**src/rtl/defs.vh**
```
`ifndef RF_WB_SCHED_DEFS_VH
`define RF_WB_SCHED_DEFS_VH

`define XLEN       32
`define REG_ADDR_W 5
`define REG_COUNT  32
`define REG_ZERO   5'd0

`define WB_SRC_P0  1'b0
`define WB_SRC_P1  1'b1

`endif

```
**src/rtl/rf_wb_sched_pkg.sv**
```systemverilog
// Shared types for the register-file writeback scheduler.
// Re-exports the defs.vh widths as localparams and defines the registered
// writeback record (enable, source tag, address, data).
`include "defs.vh"

package rf_wb_sched_pkg;

  localparam int XLEN       = `XLEN;
  localparam int REG_ADDR_W = `REG_ADDR_W;
  localparam int REG_COUNT  = `REG_COUNT;

  typedef logic [REG_ADDR_W-1:0] reg_addr_t;
  typedef logic [XLEN-1:0]       xlen_t;
  typedef logic [REG_COUNT-1:0]  busy_vec_t;

  // One registered writeback. src distinguishes pipeline (p0) from the
  // long-latency unit (p1); only p1 commits release a scoreboard entry.
  typedef struct packed {
    logic      we;
    logic      src;
    reg_addr_t addr;
    xlen_t     data;
  } wb_t;

  // p1 wins when p0 is idle, or when p0 has used up its starvation allowance.
  function automatic logic grant_p1(input logic p0_vld, input logic p1_vld,
                                    input logic starve_hit);
    return p1_vld & (~p0_vld | starve_hit);
  endfunction

endpackage

```
**src/rtl/rf_scoreboard.sv**
```systemverilog
// Busy-bit scoreboard for long-latency destinations plus decode hazard lookup.
// Ports: clk/rst_n; set_vld_i/set_addr_i reserve an entry; clr_vld_i/clr_addr_i
// release one; chk_a_i/chk_b_i lookup; busy_vec_o state; hazard_o combinational.
`include "defs.vh"

module rf_scoreboard
  import rf_wb_sched_pkg::*;
(
  input  logic      clk,
  input  logic      rst_n,
  input  logic      set_vld_i,
  input  reg_addr_t set_addr_i,
  input  logic      clr_vld_i,
  input  reg_addr_t clr_addr_i,
  input  reg_addr_t chk_a_i,
  input  reg_addr_t chk_b_i,
  output busy_vec_t busy_vec_o,
  output logic      hazard_o
);

  busy_vec_t busy_q, busy_d;

  // Clear is applied first so a same-cycle reservation of the same register
  // wins: the new long-latency op still owns the destination.
  always_comb begin
    busy_d = busy_q;
    if (clr_vld_i) busy_d[clr_addr_i] = 1'b0;
    if (set_vld_i) busy_d[set_addr_i] = 1'b1;
    busy_d[`REG_ZERO] = 1'b0;
  end

  always_ff @(posedge clk) begin
    if (!rst_n) busy_q <= '0;
    else        busy_q <= busy_d;
  end

  assign busy_vec_o = busy_q;
  assign hazard_o   = busy_q[chk_a_i] | busy_q[chk_b_i];

endmodule

```
**src/rtl/rf_wb_sched.sv**
```systemverilog
// Two-source register-file writeback arbiter with a busy-bit scoreboard.
// Ports: p0 (pipeline) and p1 (long-latency) valid/ready write requests,
// rsv_* reservation, chk_addr_* hazard lookup, rf_* registered write port,
// busy_vec scoreboard state. Write port latency is one cycle.
`include "defs.vh"

module rf_wb_sched
  import rf_wb_sched_pkg::*;
#(
  parameter int STARVE_MAX = 4
) (
  input  logic                   clk,
  input  logic                   rst_n,
  input  logic                   p0_valid,
  output logic                   p0_ready,
  input  logic [`REG_ADDR_W-1:0] p0_addr,
  input  logic [`XLEN-1:0]       p0_data,
  input  logic                   p1_valid,
  output logic                   p1_ready,
  input  logic [`REG_ADDR_W-1:0] p1_addr,
  input  logic [`XLEN-1:0]       p1_data,
  input  logic                   rsv_valid,
  input  logic [`REG_ADDR_W-1:0] rsv_addr,
  input  logic [`REG_ADDR_W-1:0] chk_addr_a,
  input  logic [`REG_ADDR_W-1:0] chk_addr_b,
  output logic                   hazard,
  output logic                   rf_we,
  output logic [`REG_ADDR_W-1:0] rf_waddr,
  output logic [`XLEN-1:0]       rf_wdata,
  output logic [`REG_COUNT-1:0]  busy_vec
);

  localparam logic [3:0] STARVE_LIM = 4'(STARVE_MAX);

  logic [3:0] starve_cnt_q, starve_cnt_d;
  wb_t        wb_q, wb_d;
  logic       starve_hit;
  logic       p0_gnt, p1_gnt;
  logic       p0_xfer, p1_xfer;
  logic       p1_commit;

  // ---------------------------------------------------------------------------
  // Arbitration: p0 by default, p1 on idle p0 or exhausted starvation budget.
  // Ready is masked by reset so nothing is accepted while held in reset.
  // ---------------------------------------------------------------------------
  assign starve_hit = (starve_cnt_q == STARVE_LIM);
  assign p1_gnt     = grant_p1(p0_valid, p1_valid, starve_hit);
  assign p0_gnt     = p0_valid & ~p1_gnt;

  assign p0_ready = rst_n & p0_gnt;
  assign p1_ready = rst_n & p1_gnt;
  assign p0_xfer  = p0_valid & p0_ready;
  assign p1_xfer  = p1_valid & p1_ready;

  // Counts p0 wins while p1 is kept waiting; any p1 win or p1 going idle
  // resets the allowance.
  always_comb begin
    starve_cnt_d = starve_cnt_q;
    if (p1_xfer || !p1_valid) begin
      starve_cnt_d = '0;
    end else if (p0_xfer && !starve_hit) begin
      starve_cnt_d = starve_cnt_q + 4'd1;
    end
  end

  // ---------------------------------------------------------------------------
  // Writeback register. Address/data hold their last value between writes;
  // only the enable pulses. Writes to the zero register are accepted upstream
  // but never enabled toward the register file.
  // ---------------------------------------------------------------------------
  always_comb begin
    wb_d    = wb_q;
    wb_d.we = 1'b0;
    if (p1_xfer) begin
      wb_d.we   = (p1_addr != `REG_ZERO);
      wb_d.src  = `WB_SRC_P1;
      wb_d.addr = p1_addr;
      wb_d.data = p1_data;
    end else if (p0_xfer) begin
      wb_d.we   = (p0_addr != `REG_ZERO);
      wb_d.src  = `WB_SRC_P0;
      wb_d.addr = p0_addr;
      wb_d.data = p0_data;
    end
  end

  always_ff @(posedge clk) begin
    if (!rst_n) begin
      starve_cnt_q <= '0;
      wb_q         <= '0;
    end else begin
      starve_cnt_q <= starve_cnt_d;
      wb_q         <= wb_d;
    end
  end

  assign rf_we    = wb_q.we;
  assign rf_waddr = wb_q.addr;
  assign rf_wdata = wb_q.data;

  // A long-latency result releases its destination as it lands in the RF.
  assign p1_commit = wb_q.we & (wb_q.src == `WB_SRC_P1);

  rf_scoreboard u_scoreboard (
    .clk        (clk),
    .rst_n      (rst_n),
    .set_vld_i  (rsv_valid),
    .set_addr_i (rsv_addr),
    .clr_vld_i  (p1_commit),
    .clr_addr_i (wb_q.addr),
    .chk_a_i    (chk_addr_a),
    .chk_b_i    (chk_addr_b),
    .busy_vec_o (busy_vec),
    .hazard_o   (hazard)
  );

endmodule

```
**config.mk**
```make
export PLATFORM = asap7
export DESIGN_NAME = rf_wb_sched
export DESIGN_NICKNAME = d
export VERILOG_FILES = /design/src/rtl/rf_wb_sched_pkg.sv /design/src/rtl/rf_scoreboard.sv /design/src/rtl/rf_wb_sched.sv
export VERILOG_INCLUDE_DIRS = /design/src /design/src/rtl
export SDC_FILE = /design/constraint.sdc
export NUM_CORES = 1
export LEC_CHECK = 0
export ABC_AREA = 1
export BUFFER_PORTS_ARGS = -buffer_cell BUFx4_ASAP7_75t_R
export CORE_UTILIZATION = 50
export CORNER = TC
export DETAILED_ROUTE_END_ITERATION = 10
export PLACE_DENSITY_LB_ADDON = 0.2
export SETUP_SLACK_MARGIN = 50.0
export SLEW_MARGIN = 40
export SYNTH_ARGS = -nofsm -noshare
export SYNTH_HDL_FRONTEND = slang
export SYNTH_SLANG_ARGS = --single-unit
```
**constraint.sdc**
```tcl
# times in ps, capacitances in fF
create_clock -name clk -period 633 [get_ports clk]
set_clock_uncertainty 5 [all_clocks]
set_input_delay 31.65 -clock clk [delete_from_list [all_inputs] [get_ports clk]]
set_output_delay 31.65 -clock clk [all_outputs]
set_load 10 [all_outputs]
```
==> results of run 1 <==
flip-flops by register name, indices dropped and copies added, names as in the netlist:
| name | flops |
|---|---|
| wb_q | 1 |
| u_scoreboard.busy_vec_o | 31 |
| rf_wdata | 32 |
| rf_waddr | 5 |
| starve_cnt_q | 4 |
| rf_we | 1 |
cells in the final DEF (no fill, tap or decap), types with 4 or more instances in the layout:
master / count
AO21x1: 75
OR3x1: 4
OAI21x1: 33
AOI211x1: 6
AND3x1: 27
BUFx4: 174
AOI22x1: 37
BUFx2: 76
INVx1: 87
NAND2x1: 45
DFFHQNx1: 74
NOR2x1: 36
AND2x2: 8
AOI21x1: 84
stage by stage:
step | area, sq um | std cells | worst slack (ps)
CTS | 91.5 | 878 | 262
global route | 91.5 | 878 | 248
detailed placement | 84.4 | 788 | 295
floorplan | 70.2 | 606 | 331
global placement | 83.4 | 783 | 283
finish | 91.5 | 878 | 265
report_power, final:
part	switching, uW	leakage (uW)	internal [uW]
clock	46.0	0.00194	42.9
sequential	5.04	0.0165	146
combinational	69.8	0.0661	49.2
metal layers:
layer / vias up / track usage (%) / share of wire, %
M7: - / 0 / 0
M6: 0 / 0 / 0
M5: 0 / 4.09 / 5.2
M4: 99 / 4.49 / 9.8
M3: 319 / 22.7 / 51
M2: 3008 / 20.4 / 34
M1: 2336 / - / -
cell type report:
class / count / area [sq um]
Fill cell: 724 / 45.8
Multi-Input combinational cell: 365 / 38.3
Timing Repair Buffer: 246 / 23.4
Sequential cell: 74 / 21.6
Inverter: 91 / 4.07
Tap cell: 86 / 2.51
Clock buffer: 14 / 1.55
Clock inverter: 1 / 0.0729
Tie cell: 1 / 0.0437
cell families (layout without fill, tap and decap cells):
kind of cell | after synthesis | in the layout | share of synthesized area, %
other | 1 | 1 | 0.0623
xor gates and xnor gates | 1 | 1 | 0.228
and+or+nand+nor | 124 | 124 | 15.6
buffers and inverters | 166 | 352 | 14.8
AOI/OAI and AO/OA | 240 | 240 | 38.7
DFF | 74 | 74 | 30.7
repair_timing:
| action | 4_1_cts | 5_1_grt |
|---|---|---|
| endpoints found under the hold margin | 38 | 0 |
| endpoints found under the setup margin | 0 | 0 |
| hold buffers | 75 | 0 |
path summary, 6_finish.rpt:
| kind | from | to | slack (ps) | cells past startpoint |
|---|---|---|---|---|
| worst max-delay path | starve_cnt_q[0] | p1_ready | 265 | 5 |
| worst min-delay path | p0_valid | wb_q[37] | 3 | 3 |
| worst max register to register | starve_cnt_q[0] | rf_wdata[16] | 335 | 7 |
| worst min register to register | rf_wdata[14] | rf_wdata[14] | 62 | 2 |
critical path: cells and delay by family, from the launching register on:
family / cells / cell delay, ps
flops: 1 / 65
simple gates: 4 / 131
buf+inv: 1 / 61
==> results.md, run 1 <==
- Run status: completed
- M2 wire length: 571 um
- Global-route wire length before repair: 2680 um
- Hold Path Class: primary input to register
- Syn. warnings: 1
- Cells after Synth: 606
- Top cell by count, worst path: NAND2x1
- DR vias/cell: 6.56
- Initial Utilization: 51.2%
- # port buffers: 165
- GP Congestion: 0.551
- VDD IR-drop max: 1850 uV
- Share of layout cells above drive strength 1: 35.4%
- Fmax: 2710 MHz
- Clock Latency Late Sink: 63 ps
- Worst Path Required: 596 ps
- Crit-path cells: NAND2x1 > OR3x1 > NAND2x1 > AND2x4 > BUFx4
- Rel. slew slack: 45.7%
- Post-layout util: 66.7%
- Final Critical Period: 368 ps
- Leak Pwr: 0.0846 uW
- Gr usage total: 10.6%
- Flops & latches, synth: 74
- Hold Slack: 2.51 ps
- DR WL M3: 840 um
- Total number of vias: 5762
- Critical Path Source Type: register
- Setup Viol. Count Final: 0
- Worst-Margin Slew: 174 ps
- Final period util: 58.2%
- WP data arrival: 332 ps
- Kind of critical path: register to primary output
- Area share of the largest cell type after synthesis: 30.7%
- Most common cell in the netlist: INVx1
- Routed wire length: 1660 um
- Area growth from synthesis to layout: 30.3%
- Max incr delay on CP: 65 ps
- Synth area leader: DFFHQNx1
- Share of synthesized flip-flops with an asynchronous set or reset: 0%
- Iter 0 DRT Violations: 81
- DRC: 0
- Antenna fix cells: 0
- Nets: 882
- Ys flop type: DFFHQNx1
- CTS clk-pin slew, worst paths: 24 ps
- Dpl hpwl: 1320 um
- Total Power: 359 uW
- Max Cap Viol: 0
- Die Ht: 13.9 um
- Yosys cell types: 27
- TNS Setup: 0 ps
- Slew Viols, Final: 0
- Slowest CP cell: DFFHQNx1
- PwrDens: 3920 mW/mm^2
- Crit-path max FO: 39
- DR pass1 iterations: 4
- Post-DRT Antenna Nets: 0
- RSZ-0062 raised after global routing: no
- Core ar.: 137 sq um
- H-tree Lvls: 3
- TritonCTS Buffers: 9
- Maximum clock insertion buffer count: 2
- # IOs: 167
- Num rows: 43
- Vias in the first global route: 5731
- Grt ovf: 0
- DIE WIDTH: 13.9 um
- WL M4: 162 um
- CTS tree: built
- Total die area: 192 sq um
- Sink Count: 74
- List of most frequent post-synthesis cells: 89 x INVx1, 84 x AOI21x1, 76 x AO21x1
- WL per Instance: 1.89 um
- Seq/Total Area, Yosys: 30.7%
- Largest net degree at the start of global routing: 45
- Post-Syn Area: 70.2 sq um
- Clock Tree Root: BUFx4
- Postcts setup bufs: 0
- Worst Setup End Kind: primary output
- Synthesized area per cell: 0.116 sq um
- PostCTS Resize Cnt: 0
- Syn_nets: 700
- Top post-synthesis cells by area: DFFHQNx1 31%, AOI21x1 14%, AO21x1 9.5%
- Hold Vio Cnt, Final: 0
(Power assumes the default switching activity.)
==> run 2, diff against run 1 <==
clock period = 380 ps   (was 633 ps; I/O delays follow)
==> run 2 against run 1 <==
Final area is 6.2% higher. Sequential power is 67% higher. Hold slack better by 6.7 ps. Die area stayed put. Via count is 8.9% higher. Total power is 69% higher. Critical endpoint is now p0_ready. Critical path type unchanged. Largest cell class unchanged.
==> results.md, run 2 (synthesis results as in run 1) <==
- WL per Instance: 1.95 um
- DRC: 0
- Worst hold endpoint: rf_wdata[21]
- Core ar.: 137 sq um
- Grt ovf: 0
- TritonCTS Buffers: 9
- Final period util: 84.3%
- Nets: 963
- CTS clk-pin slew, worst paths: 25 ps
- Hold Path Origin: p0_data[21]
- Total Power: 607 uW
- VDD IR-drop max: 3100 uV
- Worst Path Required: 356 ps
- Fmax: 3120 MHz
- Area growth from synthesis to layout: 38.4%
- Worst reg2reg path endpoint: rf_wdata[13]
- WP data arrival: 296 ps
- Commonest cells after routing, fill and taps aside: 173 x BUFx4, 152 x BUFx2, 87 x INVx1
- Share of layout cells above drive strength 1: 41.4%
- Initial Utilization: 51.2%
- Post-DRT Antenna Nets: 0
- Antenna fix cells: 0
- Routed wire length: 1870 um
- Total die area: 192 sq um
- Worst-Margin Slew: 122 ps
- Die Ht: 13.9 um
- DR pass1 iterations: 4
- PwrDens: 6250 mW/mm^2
- DIE WIDTH: 13.9 um
- Sink Count: 74
- Global-route wire length before repair: 2950 um
- Rel. slew slack: 61.8%
- Max Cap Viol: 0
- WHS Path Cells: 5
- Clock Latency Late Sink: 63 ps
- Vias in the first global route: 6315
- DR vias/cell: 6.54
- Leak Pwr: 0.0910 uW
- # port buffers: 165
- Num rows: 43
- Worst R2R Setup Slack: 67 ps
- RSZ-0062 raised after global routing: no
- H-tree Lvls: 3
- Dpl hpwl: 1310 um
- GP Congestion: 0.547
- Max FFs per register: 32
- # IOs: 167
- Maximum clock insertion buffer count: 2
- Kind of critical path: register to primary output
- Hold Vio Cnt, Final: 0
- Crit-path max FO: 19
- Hold Path Class: primary input to register
- Worst Setup End Kind: primary output
- Run status: completed
- Largest net degree at the start of global routing: 38
- CTS tree: built
- Post-layout util: 70.8%
- Total number of vias: 6276
- Final Critical Period: 320 ps
- Critical Path Source Type: register
- Gr usage total: 11.8%
- Most common cell after layout, fill and taps aside: BUFx4
- Iter 0 DRT Violations: 98
- TNS Setup: 0 ps
- Slew Viols, Final: 0
- Setup Viol. Count Final: 0
- Reg-to-reg critical path startpoint: starve_cnt_q[0]
- Clock Tree Root: BUFx4
- Reg2reg path depth: 9
[run 2: cell types whose count changed in the layout (fill, tap and decap cells not counted), sizes merged]
cell / delta
AND2: +1
BUF: +77
INV: +3
[run 2: critical path, stage by stage, from the launching register on]
cell	delay, ps
DFFHQNx1	67
NAND2x1	16
OR3x1	39
OAI21x1	21
INVx3	32
BUFx4	52
[run 2: cell type report]
type                       count  area [sq um]
tap                           86          2.51
fill                         665          40.1
multi-input combinational    366          38.4
timing repair buffer         326          29.1
tie                            1        0.0437
clock buffer                  11          1.15
inverter                      91          4.08
sequential                    74          21.6
clock inverter                 4         0.321
[run 2: worst max path at each step]
| stage | to | cells past startpoint | startpoint |
|---|---|---|---|
| 2_1_floorplan | hazard | 8 | u_scoreboard.busy_vec_o[14] |
| 3_3_place_gp | hazard | 10 | chk_addr_b[0] |
| 3_5_place_dp | hazard | 10 | chk_addr_b[0] |
| 4_1_cts | p1_ready | 5 | starve_cnt_q[0] |
| 5_1_grt | hazard | 9 | u_scoreboard.busy_vec_o[14] |
| 6_report | p0_ready | 5 | starve_cnt_q[0] |
[run 2: power by group]
part           internal, uW  switching, uW
Sequential              243           8.51
Combinational          92.7            122
Clock                  57.0           83.4
[run 2: metrics by stage]
step           cell area, sq um  setup WS (ps)  cells  hold WS [ps]
6_report                   97.2           59.5    959          9.22
3_5_place_dp               84.3           76.6    789          45.7
3_3_place_gp               83.8           79.5    787          45.7
5_1_grt                    97.2           50.1    959          5.80
2_1_floorplan              70.2           90.3    606          19.8
4_1_cts                    96.9           53.4    956          5.73
[run 2: timing repair]
action / CTS / global route
hold endpoints to repair: 44 / 0
pin swaps: 1 / 0
setup buffers: 0 / 2
gates resized for setup: 3 / 0
endpoints found under the setup margin: 2 / 6
hold buffers: 152 / 0
cloned: 0 / 1
[run 2: layer usage]
metal / up-vias / GRT usage (%) / routed length [um]
M7: - / 0 / 0
M5: 0 / 4.77 / 109
M6: 0 / 0 / 0
M2: 3277 / 21.8 / 601
M4: 105 / 4.70 / 187
M1: 2499 / - / -
M3: 395 / 26.0 / 968
